==> src/rtl/mem_rd_arbiter.sv <==
// rtl/mem_rd_arbiter.sv - round-robin arbiter sharing a byte-wide memory read port for 16-bit word reads
module mem_rd_arbiter #(
  parameter int NUM_REQ    = 4,
  parameter int ADDR_WIDTH = 16,
  parameter int MEM_DEPTH  = 2048,
  parameter int MEM_AW     = 11,
  parameter int MEM_WIDTH  = 8,
  parameter int WORD_WIDTH = 16
) (
  input  logic                          clock,
  input  logic                          nrst,
  input  logic [NUM_REQ-1:0]            req,
  input  logic [NUM_REQ*ADDR_WIDTH-1:0] req_addr,
  output logic [NUM_REQ-1:0]            gnt,
  output logic [WORD_WIDTH-1:0]         rd_data,
  output logic [NUM_REQ-1:0]            rd_valid,
  output logic                          rd_err,
  output logic                          busy,
  output logic [MEM_AW-1:0]             mem_addr,
  output logic                          mem_rd_en,
  input  logic [MEM_WIDTH-1:0]          mem_data_in
);

  localparam int PTR_W = (NUM_REQ > 1) ? $clog2(NUM_REQ) : 1;

  typedef enum logic [1:0] {IDLE, RD_LO, RD_HI, CAPT} state_t;

  state_t                 state_q, state_d;
  logic [PTR_W-1:0]       rr_ptr_q, rr_ptr_d;
  logic [PTR_W-1:0]       win_q, win_d;
  logic [MEM_AW-1:0]      addr_q, addr_d;
  logic                   legal_q, legal_d;
  logic [MEM_WIDTH-1:0]   lo_q, lo_d;
  logic [NUM_REQ-1:0]     gnt_q, gnt_d;
  logic [NUM_REQ-1:0]     rd_valid_q, rd_valid_d;
  logic                   rd_err_q, rd_err_d;
  logic [WORD_WIDTH-1:0]  rd_data_q, rd_data_d;
  logic [MEM_AW-1:0]      mem_addr_q, mem_addr_d;
  logic                   mem_rd_en_q, mem_rd_en_d;

  logic                   found;
  logic [PTR_W-1:0]       pick;
  int                     cand;
  logic [ADDR_WIDTH-1:0]  pick_addr;
  logic                   pick_legal;

  // First requesting index at or after rr_ptr, wrapping modulo NUM_REQ
  always_comb begin
    found = 1'b0;
    pick  = '0;
    cand  = 0;
    for (int i = 0; i < NUM_REQ; i++) begin
      cand = int'(rr_ptr_q) + i;
      if (cand >= NUM_REQ) cand = cand - NUM_REQ;
      if (!found && req[cand]) begin
        found = 1'b1;
        pick  = PTR_W'(cand);
      end
    end
  end

  assign pick_addr  = req_addr[int'(pick)*ADDR_WIDTH +: ADDR_WIDTH];
  assign pick_legal = !pick_addr[0] && (32'(pick_addr) <= 32'(MEM_DEPTH - 2));

  always_comb begin
    state_d     = state_q;
    rr_ptr_d    = rr_ptr_q;
    win_d       = win_q;
    addr_d      = addr_q;
    legal_d     = legal_q;
    lo_d        = lo_q;
    gnt_d       = '0;
    rd_valid_d  = '0;
    rd_err_d    = 1'b0;
    rd_data_d   = rd_data_q;
    mem_addr_d  = mem_addr_q;
    mem_rd_en_d = mem_rd_en_q;
    case (state_q)
      IDLE: begin
        if (found) begin
          win_d       = pick;
          addr_d      = pick_addr[MEM_AW-1:0];
          legal_d     = pick_legal;
          gnt_d       = NUM_REQ'(1) << pick;
          rr_ptr_d    = (pick == PTR_W'(NUM_REQ - 1)) ? '0 : pick + PTR_W'(1);
          mem_addr_d  = pick_addr[MEM_AW-1:0];
          mem_rd_en_d = pick_legal;
          state_d     = RD_LO;
        end
      end
      RD_LO: begin
        mem_addr_d = addr_q + MEM_AW'(1);
        state_d    = RD_HI;
      end
      RD_HI: begin
        lo_d        = mem_data_in;
        mem_rd_en_d = 1'b0;
        state_d     = CAPT;
      end
      CAPT: begin
        rd_data_d  = legal_q ? WORD_WIDTH'({mem_data_in, lo_q}) : '0;
        rd_valid_d = NUM_REQ'(1) << win_q;
        rd_err_d   = !legal_q;
        state_d    = IDLE;
      end
      default: state_d = IDLE;
    endcase
  end

  always_ff @(posedge clock or negedge nrst) begin
    if (!nrst) begin
      state_q     <= IDLE;
      rr_ptr_q    <= '0;
      win_q       <= '0;
      addr_q      <= '0;
      legal_q     <= 1'b0;
      lo_q        <= '0;
      gnt_q       <= '0;
      rd_valid_q  <= '0;
      rd_err_q    <= 1'b0;
      rd_data_q   <= '0;
      mem_addr_q  <= '0;
      mem_rd_en_q <= 1'b0;
    end else begin
      state_q     <= state_d;
      rr_ptr_q    <= rr_ptr_d;
      win_q       <= win_d;
      addr_q      <= addr_d;
      legal_q     <= legal_d;
      lo_q        <= lo_d;
      gnt_q       <= gnt_d;
      rd_valid_q  <= rd_valid_d;
      rd_err_q    <= rd_err_d;
      rd_data_q   <= rd_data_d;
      mem_addr_q  <= mem_addr_d;
      mem_rd_en_q <= mem_rd_en_d;
    end
  end

  assign gnt       = gnt_q;
  assign rd_valid  = rd_valid_q;
  assign rd_err    = rd_err_q;
  assign rd_data   = rd_data_q;
  assign mem_addr  = mem_addr_q;
  assign mem_rd_en = mem_rd_en_q;
  assign busy      = (state_q != IDLE);

endmodule

==> config.mk <==
export PLATFORM = asap7
export DESIGN_NAME = mem_rd_arbiter
export DESIGN_NICKNAME = d
export VERILOG_FILES = /design/src/rtl/mem_rd_arbiter.sv
export SDC_FILE = /design/constraint.sdc
export NUM_CORES = 1
export LEC_CHECK = 0
export BUFFER_PORTS_ARGS = -buffer_cell BUFx2_ASAP7_75t_R
export CAP_MARGIN = 20
export CORE_MARGIN = 1
export CORE_UTILIZATION = 50
export CORNER = BC
export DETAILED_ROUTE_END_ITERATION = 8
export PLACE_DENSITY = 0.78
export SKIP_CTS_REPAIR_TIMING = 1
export SYNTH_ARGS = -nofsm -noshare
export SYNTH_HDL_FRONTEND = slang
export SYNTH_SLANG_ARGS = --single-unit
==> constraint.sdc <==
# times in ps, capacitances in fF
create_clock -name clock -period 270 [get_ports clock]
set_clock_uncertainty 15 [all_clocks]
set_input_delay 0 -clock clock [delete_from_list [all_inputs] [get_ports clock]]
set_output_delay 0 -clock clock [all_outputs]
set_load 2 [all_outputs]
After elaboration in Yosys (flattened, before gate mapping)
Cells that the tools add are included.
{ "totals": {"reg_bits": 63, "in_bits": 78, "out_inout_bits": 38, "wordCells": 90} }
{ "op_classes": {"n_addsub": 9, "order_cmp": 9, "n_eq_ne": 5, "shifts": 3, "n_mux": 36, "n_reduce_logical": 16} }
{ "op_table": {"columns": ["op", "n"], "rows": [
  ["$lt 32x4->1 const B", 4],
  ["$mux 32", 4],
  ["$shiftx 64x7->16", 1],
  ["$pmux 11 s2", 1],
  ["$le 16x11->1 const B", 1],
  ["$mux 16", 1],
  ["$mux 1", 14],
  ["$mux 2", 6],
  ["$mux 4", 3],
  ["$sub 3x3->4 const B", 3],
  ["$add 11x1->11 const B", 1],
  ["$mux 11", 1],
  ["$ge 3x3->1 const B", 3],
  ["$bmux 1 s2", 4],
  ["$pmux 2 s4", 1],
  ["$shl 1x2->4 const A", 2],
  ["$add 2x2->3 const B", 2],
  ["$eq 2x2->1 const B", 3],
  ["$reduce_and 2->1", 3],
  ["$reduce_bool 2->1", 3],
  ["$logic_not 1->1", 5],
  ["$logic_and 1x1->1", 4],
  ["$sub 2x3->4 const B", 1],
  ["$add 2x1->3 const B", 1],
  ["6 further kinds", 6]
]} }

Depth between registers and ports, before layout
Gate-level depths: netlist of the first run.
{ "logic_depth": {"word_depth": 20, "ltp_mapped": 8, "ltp_nobuf": 6} }

Worst setup path after synthesis of the first run
OpenSTA, ideal clock, no wires.
{ "synth_path": {"kind": "reg-to-reg", "from": "register addr_q[3]", "to": "register mem_addr_q[10] (netlist: mem_addr[10])", "setup_time_ps": 14.7, "arrival_time_ps": 202.0, "required_ps": 240.3, "setup_slack_ps": 38.3, "stages_incl_launch_ff": 7, "path_buffers": 0, "synth_period_minus_slack_ps": 231.7, "path_cell_list": "DFFASRHQNx1 OR5x2 OR3x2 OR4x1 XNOR2x1 AOI22x1 OA21x2"} }
{ "synth_between": {"elab_chain_len": 2} }
{ "synth_rtl": {"columns": ["element", "line_no", "rtl"], "rows": [
  ["from (decl)", "31", "logic [MEM_AW-1:0] addr_q, addr_d;"],
  ["from (signal assigned)", "128", "addr_q <= addr_d;"],
  ["$add 11x1->11", "92", "mem_addr_d = addr_q + MEM_AW'(1);"],
  ["$pmux 11 s2", "78", "case (state_q)"],
  ["to (signal assigned)", "135", "mem_addr_q <= mem_addr_d;"],
  ["to (decl)", "38", "logic [MEM_AW-1:0] mem_addr_q, mem_addr_d;"]
]} }
Every way passes these cells.
A chain may end at the register's enable or synchronous reset.

Worst setup path in the final report of the first run
{ "layout_path": {"from": "register rr_ptr_q[0]", "to": "register mem_addr_q[0] (netlist: mem_addr[0])"} }
{ "layout_between": {"elab_chain_len": 18, "word_cells_on_any_way": 46, "classes_between": "7 x add/sub; 4 x order compare; 1 x eq/ne; 1 x shift; 26 x mux; 7 x reduce/logical"} }
{ "layout_rtl": {"columns": ["element", "line_no", "rtl"], "rows": [
  ["from (decl)", "29", "logic [PTR_W-1:0] rr_ptr_q, rr_ptr_d;"],
  ["from (signal assigned)", "126", "rr_ptr_q <= rr_ptr_d;"],
  ["branches (longest 18 deep; another with $sub 3x3->4)", null, null]
]} }
Several ways; the timed one is not identified. The select of a mux whose other input is x is not followed.

==> out/qor.csv, run 1 <==
stage;metric;value;unit
status;outcome;finished with violations;
status;violations;negative hold slack;
worst_setup_path;cpLargestDelayFamily;compound AO/OA/AOI/OAI gates;
sta;totalNegativeSetupSlack;0;ps
sta;drv_slew;0;
worst_hold_path;hold_start;req_addr[1];
worst_setup_path;crit_slowest_cell;DFFASRHQNx1;
cells_and_area;finalNetCount;735;
worst_setup_path;r2r_slack;8;ps
route;wl_m2;404;um
worst_setup_path;critical_path_arrival;278;ps
worst_setup_path;rr_startpoint;rr_ptr_q[0];
route;routed_wl;1330;um
worst_setup_path;cp-startpoint;rr_ptr_q[0];
route;first_iter_violations;99;
clock_tree;cts_made_buffers;9;
clock_tree;clk_pin_slew;24;ps
worst_setup_path;crit_path_start_kind;flop;
global_routing;overflow;0;
route;wl_m3;673;um
route;viasPerCell;6.49;
worst_setup_path;rr_worst_depth;6;
sta;worst_pin_slew;170;ps
route;vias;4779;
pwr;power.share.sequential;32.3;%
clock_tree;clk_path_buf_depth;2;
synth;synthFlopType;DFFASRHQNx1;
clock_tree;root_buffer;BUFx2;
floorplan;die_h;12.1;um
route;drc;0;
cells_and_area;drive_gt1_share;47.6;%
pwr;p_leak;36.0;nW
worst_setup_path;crit_fanout;17;
pwr;power.density;28800;nW/um^2
synth;synth_comb_area_leader;compound AO/OA/AOI/OAI gates;
sta;hold_slack;-0.483;ps
synth;synthSimpleGateAreaFrac;17.6;%
cells_and_area;synthToLayoutAreaGrowth;43.4;%
floorplan;std_cell_rows;37;
worst_setup_path;cp_cell_sequence;AOI221x1 -> OA21x2 -> AO21x1 -> OAI21x1 -> BUFx2 -> OA21x2;
pwr;power_frac_comb;55.1;%
clock_tree;cts_tree;built;
sta;finalCritPeriodShare;96.9;%
synth;yosys.area_share.adder;0;%
sta;slew_headroom;46.7;%
worst_setup_path;cp-end-kind;flop;
pwr;vdd_ir_drop_max;10.9;mV
sta;setup_viol;0;
floorplan;start_util;51.0;%
cells_and_area;final_area;73.5;um^2
worst_setup_path;worstPathRequired;286;ps
sta;clock.fmax;3.82;GHz
place;gp_congestion;0.549;
route;m4WireLength;164;um
clock_tree;insertion_delay;47;ps
worst_setup_path;regToRegEndpoint;mem_addr[0];
synth;synth_area_per_cell;0.140;um^2
place;dpl_cell_area;63.4;um^2
route;ant_nets;0;
synth;ys_types;33;
global_routing;grt_max_degree;64;
global_routing;first_global_vias;3913;
route;drt_first_pass_iters;4;
worst_hold_path;hold_depth;5;
worst_setup_path;max_stage_delay;60;ps
pwr;p_sw_share;39.7;%
sta;rsz0062_at_grt;no;
pwr;pwr-share-clk;12.6;%
floorplan;die-area;147;um^2
synth;seq_area_frac_synth;46.6;%
synth;synth_compound_area_share;25.1;%
synth;synthesis.instances;367;
place;io_buffers;115;
floorplan;die_w;12.1;um
worst_hold_path;hold_path_class;in2reg;
global_routing;grt_usage;9.37;%
synth;synth_area;51.2;um^2
cells_and_area;n_antenna_cell;0;
floorplan;io_pins;116;
clock_tree;htreeDepth;3;
synth;synth_xor_area_share;1.91;%
place;detailed_place_hpwl;863;um
floorplan;core_area;100;um^2
pwr;netSwitchingPower;0.840;mW
route;wl_per_cell;1.80;um
pwr;finalPower;2.12;mW
pwr;p_int;1.28;mW
job;max_cap_viol_count;0;
worst_setup_path;path_class;reg2reg;
worst_setup_path;path_common_cell;OA21x2;
cells_and_area;fin_util;73.2;%
synth;yosys_warnings;1;
worst_setup_path;path_buf_inv;1;
clock_tree;clock_sink_count;63;
sta;period_minus_slack;262;ps
sta;final_hold_viol_count;1;
worst_hold_path;min_to;addr_q[1];
global_routing;grt_first_pass_wirelength;1800;um
synth;synth-seq-cells;63;
synth;ys_async_sr_fraction;100;%
## sequential cells by signal (all words and copies together) (netlist names), 2 cells and up
register	cells
gnt	4
mem_addr	11
rd_data	16
rd_valid	4
win_q	2
lo_q	8
state_q	2
addr_q	11
rr_ptr_q	2
## layout by cell type (no fill, tap or decap), drive strengths merged
master	count
BUF	254
DFFASRHQN	63
TIEHI	63
INV	59
AO21	40
AND3	36
OA211	25
OAI21	19
OR3	18
NOR2	17
OA21	12
AND2	8
OR4	7
AO32	6
OR2	5
XNOR2	5
OR5	5
NAND2	4
AOI22	4
AOI21	3
AO221	3
AOI211	2
AO22	1
AOI221	1
AO31	1
XOR2	1
## through the flow
step | std cells | worst slack (ps) | hold slack, ps
finish | 736 | 8.43 | -0.483
global route | 736 | 2.35 | -2.43
CTS | 621 | 20.4 | -49.7
detailed placement | 605 | 25.7 | 1.27
global placement | 605 | 31.0 | 1.18
floorplan | 429 | 38.3 | -31.9
## layout make-up
type | instances | area [um^2]
tie cells | 63 | 2.76
fillers | 480 | 26.9
clock inverters | 1 | 0.0875
repair buffers | 239 | 17.6
flip-flops and latches | 63 | 23.9
inverters | 58 | 2.54
well taps | 74 | 2.16
multi-input cells | 223 | 22.9
clock buffers | 15 | 1.62
## metal layers
metal	share of wire (%)	global-route usage, %	vias up
M7	0	0	-
M1	-	-	1791
M6	0	0	0
M3	51	17.8	410
M2	30	20.6	2492
M5	6.5	4.31	0
M4	12	3.79	86
## synthesized netlist by cell type, drive strengths merged, types with 2 or more instances
library cell / count / area share [%]
DFFASRHQN: 63 / 47
INV: 58 / 5.0
AO21: 40 / 6.8
AND3: 36 / 6.1
OA211: 25 / 5.7
BUF: 22 / 3.7
OAI21: 19 / 4.3
OR3: 18 / 3.1
NOR2: 17 / 2.9
OA21: 12 / 2.4
AND2: 8 / 1.4
OR4: 7 / 1.4
AO32: 6 / 1.4
OR2: 5 / 0.85
OR5: 5 / 1.2
XNOR2: 5 / 1.6
AOI22: 4 / 1.1
NAND2: 4 / 0.68
AO221: 3 / 0.88
AOI21: 3 / 0.68
AOI211: 2 / 0.68
## tightest hold or removal path, delay by kind of cell
kind / cells / cell delay [ps]
and+or+nand+nor: 2 / 36
buffers and inverters: 2 / 22
AOI/OAI and AO/OA: 1 / 15
## power groups by stage
stage / clock [mW] / sequential, mW / combinational [mW]
global route: 0.278 / 0.694 / 1.22
detailed placement: 0 / 0.692 / 1.07
CTS: 0.266 / 0.683 / 1.07
floorplan: 0 / 0.684 / 0.885
finish: 0.267 / 0.685 / 1.17
global placement: 0 / 0.690 / 1.06
## cells by family after synthesis
kind of cell,after synthesis
xor+xnor,6
buf+inv,80
flops,63
compound gates,117
other cells,1
simple gates,100
## worst max-delay path by stage
stage	end	slack (ps)	cells past startpoint
6_report	mem_addr[0]	8	6
5_1_grt	mem_addr[0]	2	6
4_1_cts	mem_addr[10]	20	5
3_5_place_dp	mem_addr[10]	26	5
3_3_place_gp	mem_addr[10]	31	5
2_1_floorplan	mem_addr[10]	38	6
No activity file was read; power rests on OpenSTA's default activity.
==> run 2, diff against run 1 <==
PLACE_DENSITY = 0.85   (was 0.78)
==> run 2 against run 1 <==
  * Sequential share of layout area increased by 0.11 points
  * Combinational power barely moved
  * Worst setup slack lost 2.3 ps
  * Die area unchanged
  * Critical path depth stayed put
  * Critical endpoint is now mem_addr[1]
  * Cell count shrank 0.54%
  * The flow now finishes without violations
  * Sequential cell count unchanged
  * Core utilization decreased by 0.25 points
  * Largest cell class unchanged
  * Clock power barely moved
==> out/qor.csv, run 2 (same netlist as run 1, synthesis figures left out) <==
stage;metric;value;unit
status;outcome;finished, final reports clean;
route;routed_wl;1410;um
worst_setup_path;critical_path_arrival;292;ps
sta;slew_headroom;53.2;%
worst_setup_path;path_buf_inv;1;
sta;rsz0062_at_grt;no;
worst_setup_path;rr_worst_depth;6;
worst_setup_path;regToRegEndpoint;mem_addr[1];
clock_tree;clock_sink_count;63;
pwr;power.density;29100;nW/um^2
global_routing;grt_usage;9.35;%
sta;totalNegativeSetupSlack;0;ps
clock_tree;cts_made_buffers;9;
pwr;vdd_ir_drop_max;8.90;mV
worst_setup_path;max_stage_delay;61;ps
cells_and_area;drive_gt1_share;47.3;%
global_routing;overflow;0;
worst_setup_path;cp-end-kind;flop;
worst_setup_path;crit_slowest_cell;DFFASRHQNx1;
cells_and_area;final_common_cell;BUFx2;
global_routing;first_global_vias;3965;
cells_and_area;n_antenna_cell;0;
route;vias;4864;
clock_tree;cts_tree;built;
route;ant_nets;0;
global_routing;grt_max_degree;64;
sta;clock.fmax;3.79;GHz
route;drc;0;
route;m4WireLength;187;um
global_routing;grt_first_pass_wirelength;1800;um
worst_setup_path;worstPathRequired;298;ps
clock_tree;htreeDepth;3;
cells_and_area;layout_common_cells;BUFx2 (238), DFFASRHQNx1 (63), TIEHIx1 (63), INVx1 (58), AO21x1 (40);
sta;final_hold_viol_count;0;
route;drt_first_pass_iters;4;
worst_setup_path;cp_cell_sequence;AOI221x1 -> OA21x2 -> AND3x1 -> OR4x1 -> BUFx2 -> OA21x2;
sta;period_minus_slack;264;ps
floorplan;io_pins;116;
worst_hold_path;hold_path_class;in2reg;
floorplan;std_cell_rows;37;
cells_and_area;largest_reg_flops;16;
route;wl_per_cell;1.92;um
worst_setup_path;path_class;reg2reg;
worst_setup_path;crit_path_start_kind;flop;
floorplan;die_w;12.1;um
clock_tree;root_buffer;BUFx2;
sta;drv_slew;0;
sta;setup_viol;0;
pwr;p_leak;35.8;nW
worst_setup_path;r2r_slack;6;ps
cells_and_area;fin_util;73.0;%
sta;finalCritPeriodShare;97.7;%
clock_tree;clk_path_buf_depth;2;
floorplan;core_area;100;um^2
floorplan;start_util;51.0;%
route;viasPerCell;6.64;
sta;setup_ws;6.10;ps
place;detailed_place_hpwl;885;um
route;wl_m2;388;um
floorplan;die_h;12.1;um
sta;worst_pin_slew;150;ps
cells_and_area;fill_cells;452;
cells_and_area;finalNetCount;731;
job;max_cap_viol_count;0;
worst_setup_path;path_common_cell;OA21x2;
route;first_iter_violations;131;
place;gp_congestion;0.561;
cells_and_area;synthToLayoutAreaGrowth;43.0;%
worst_setup_path;cp-startpoint;rr_ptr_q[0];
clock_tree;insertion_delay;46;ps
place;post-place-ws;25.8;ps
worst_setup_path;crit_fanout;17;
route;wl_m3;733;um
worst_setup_path;rr_startpoint;rr_ptr_q[0];
worst_setup_path;endpoint;mem_addr[1];
worst_setup_path;worstSetupPathDepth;6;
clock_tree;clk_pin_slew;24;ps
place;io_buffers;115;
floorplan;die-area;147;um^2
worst_setup_path;cpLargestDelayFamily;compound AO/OA/AOI/OAI gates;
worst_hold_path;hold_start;req[2];
==> run 2: changes by cell type in the layout (fill, tap and decap cells not counted) <==
cell / before / now
BUFx2: 241 / 238
BUFx3: 9 / 7
BUFx6f: 0 / 1
==> run 2: cell type report <==
cell class,instances,area [um^2],area share (%)
multi-input combinational,223,22.9,31.2
clock inverter,1,0.0875,0.119
sequential,63,23.9,32.6
inverter,58,2.54,3.46
tap,74,2.16,2.95
timing repair buffer,235,17.3,23.6
clock buffer,15,1.62,2.21
tie,63,2.76,3.76
==> run 2: how the worst min path moves through the flow <==
stage / to / slack (ps) / depth (start not counted)
floorplan: addr_q[0] / -32 / 0
global placement: lo_q[1] / 1 / 2
detailed placement: lo_q[7] / 1 / 2
CTS: lo_q[7] / -50 / 2
global route: legal_q / -1 / 6
finish: addr_q[0] / 0.8 / 5
==> run 2: worst reg2reg max path, stage by stage, from the launching register on <==
cell and delay [ps]:
DFFASRHQNx1 61, AOI221x1 56, OA21x2 51, AND3x1 23
OR4x1 24, BUFx2 15, OA21x2 16
==> run 2: metal layers <==
| layer | part of all wire [%] | GRT usage [%] | up-vias |
|---|---|---|---|
| M1 | - | - | 1783 |
| M7 | 0 | 0 | - |
| M4 | 13 | 4.14 | 95 |
| M3 | 52 | 19.1 | 491 |
| M6 | 0 | 0 | 0 |
| M5 | 7.0 | 3.95 | 0 |
| M2 | 28 | 18.8 | 2495 |
==> run 2: per-stage QoR <==
step           cell area, um^2  hold WS, ps  instances  total power [mW]
6_report                  73.2        0.768        732              2.13
3_5_place_dp              63.4         1.39        604              1.76
3_3_place_gp              63.4         1.30        604              1.75
5_1_grt                   73.2        -1.11        732              2.20
2_1_floorplan             53.9        -31.9        429              1.57
4_1_cts                   65.1        -50.2        620              2.02
==> run 2: where the power goes <==
group	total, mW	switching (mW)	internal, mW
logic	1.17	0.589	0.578
registers	0.699	0.137	0.562
clock network	0.267	0.128	0.139
total	2.13	0.854	1.28
==> run 3, diff against run 2 <==
CTS_BUF_LIST = BUFx4_ASAP7_75t_R   (was unset)
SKIP_LAST_GASP = 1   (was unset)
==> run 3 against run 2 <==
  * The run now ends with negative hold slack unresolved
  * Die area stayed put
  * Sequential share of layout area is 0.65 points higher
  * Global-route usage hardly changed
  * Highest routed layer unchanged
  * Register-to-register slack worse by 2 ps
  * Cell count is 2.2% lower
  * Non-clock buffer count is 16 lower
  * Sequential cell count stayed put
  * First-iteration DRC count is 5.3% lower
  * Fmax is 0.59% lower
  * Wire length is 6.2% lower
==> out/qor.csv, run 3 (same netlist as run 1, synthesis figures left out) <==
stage;metric;value;unit
status;outcome;finished with violations;
status;violations;negative hold slack;
clock_tree;cts_made_buffers;9;
worst_setup_path;cpLargestDelayFamily;compound AO/OA/AOI/OAI gates;
clock_tree;insertion_delay;46;ps
cells_and_area;synthToLayoutAreaGrowth;40.2;%
worst_setup_path;cp-end-kind;flop;
sta;final_hold_viol_count;5;
global_routing;grt_usage;9.39;%
route;vias;4668;
route;first_iter_violations;124;
worst_setup_path;path_buf_inv;1;
route;wl_per_cell;1.84;um
sta;setup_viol;0;
worst_setup_path;worstPathRequired;297;ps
sta;drv_slew;0;
cells_and_area;n_antenna_cell;0;
clock_tree;clk_path_buf_depth;2;
global_routing;first_global_vias;3952;
cells_and_area;layout_common_cells;BUFx2 (211), DFFASRHQNx1 (63), TIEHIx1 (63), INVx1 (58), AO21x1 (40);
cells_and_area;final_common_cell;BUFx2;
clock_tree;htreeDepth;3;
cells_and_area;final_area;71.8;um^2
worst_setup_path;worstSetupPathDepth;6;
route;ant_nets;0;
job;max_cap_viol_count;0;
route;m4WireLength;166;um
worst_setup_path;rr_worst_depth;6;
route;drt_first_pass_iters;4;
worst_setup_path;max_stage_delay;59;ps
sta;period_minus_slack;265;ps
sta;slew_headroom;37.4;%
clock_tree;cts_tree;built;
cells_and_area;fill_cells;444;
cells_and_area;largest_reg_flops;16;
clock_tree;clock_sink_count;63;
cells_and_area;drive_gt1_share;46.0;%
floorplan;std_cell_rows;37;
place;dpl_cell_area;63.4;um^2
place;detailed_place_hpwl;885;um
worst_setup_path;critical_path_arrival;292;ps
floorplan;start_util;51.0;%
route;wl_m2;375;um
sta;totalNegativeSetupSlack;0;ps
pwr;p_leak;34.8;nW
place;io_buffers;115;
route;wl_m3;689;um
worst_setup_path;crit_fanout;17;
sta;finalCritPeriodShare;98.3;%
floorplan;io_pins;116;
global_routing;grt_max_degree;64;
sta;worst_pin_slew;200;ps
sta;rsz0062_at_grt;no;
clock_tree;clk_pin_slew;17;ps
sta;clock.fmax;3.77;GHz
sta;hold_slack;-5.20;ps
place;gp_congestion;0.561;
clock_tree;root_buffer;BUFx4;
cells_and_area;finalNetCount;715;
floorplan;core_area;100;um^2
floorplan;die_w;12.1;um
pwr;finalPower;2.10;mW
worst_setup_path;cp_cell_sequence;AOI221x1 -> OA21x2 -> AND3x1 -> OR4x1 -> BUFx2 -> AO21x1;
global_routing;overflow;0;
worst_setup_path;path_class;reg2reg;
route;viasPerCell;6.52;
pwr;power.density;29300;nW/um^2
global_routing;grt_first_pass_wirelength;1810;um
route;routed_wl;1320;um
pwr;vdd_ir_drop_max;8.55;mV
worst_hold_path;hold_path_class;in2async;
floorplan;die_h;12.1;um
floorplan;die-area;147;um^2
worst_setup_path;crit_path_start_kind;flop;
route;drc;0;
worst_setup_path;crit_slowest_cell;DFFASRHQNx1;
## run 3: cell types whose count changed in the layout (fill, tap and decap cells not counted), sizes merged
cell	change
BUF	-20
INV	+4
## run 3: metal layers
layer / vias to the layer above / share of wire (%) / GRT usage (%)
M2: 2391 / 28 / 19.1
M3: 426 / 52 / 19.1
M4: 100 / 13 / 3.98
M7: - / 0 / 0
M6: 0 / 0 / 0
M1: 1751 / - / -
M5: 0 / 6.7 / 4.03
## run 3: area by class of cell
type | instances | area, um^2 | share of cell area, %
inverter | 58 | 2.54 | 3.53
clock buffer | 11 | 1.12 | 1.56
multi-input combinational | 223 | 22.9 | 31.9
tap | 74 | 2.16 | 3.01
clock inverter | 5 | 0.321 | 0.447
sequential | 63 | 23.9 | 33.3
tie | 63 | 2.76 | 3.84
timing repair buffer | 219 | 16.1 | 22.5
## run 3: worst paths after layout
| check | startpoint | endpoint | slack [ps] |
|---|---|---|---|
| worst max-delay path | rr_ptr_q[0] | mem_addr[2] | 5 |
| worst min-delay path | nrst | rd_data[1] | -5 |
| worst max register to register | rr_ptr_q[0] | mem_addr[2] | 5 |
| worst min register to register | rd_data[5] | rd_data[5] | 23 |
| max in group asynchronous | nrst | rd_data[10] | 178 |
| min in group clock | mem_data_in[7] | rd_data[15] | -0.4 |
## run 3: per-stage QoR
step                util (%)  setup WS (ps)  std cells
detailed placement      63.1           25.8        604
finish                  71.5           4.54        716
floorplan                  -           38.3        429
CTS                     64.6           23.5        620
global placement        63.1           32.4        604
global route            71.5           2.42        716
## run 3: power by group
part	leakage (nW)	switching [mW]	total [mW]	internal (mW)
logic	26.8	0.587	1.17	0.585
clock network	1.03	0.129	0.233	0.104
registers	6.97	0.136	0.700	0.564
## run 3: worst reg2reg max path: cells and delay by family (launching register included)
family / cells / stage delay [ps]
buf+inv: 1 / 16
flops: 1 / 59
simple gates: 2 / 50
compound gates: 3 / 121
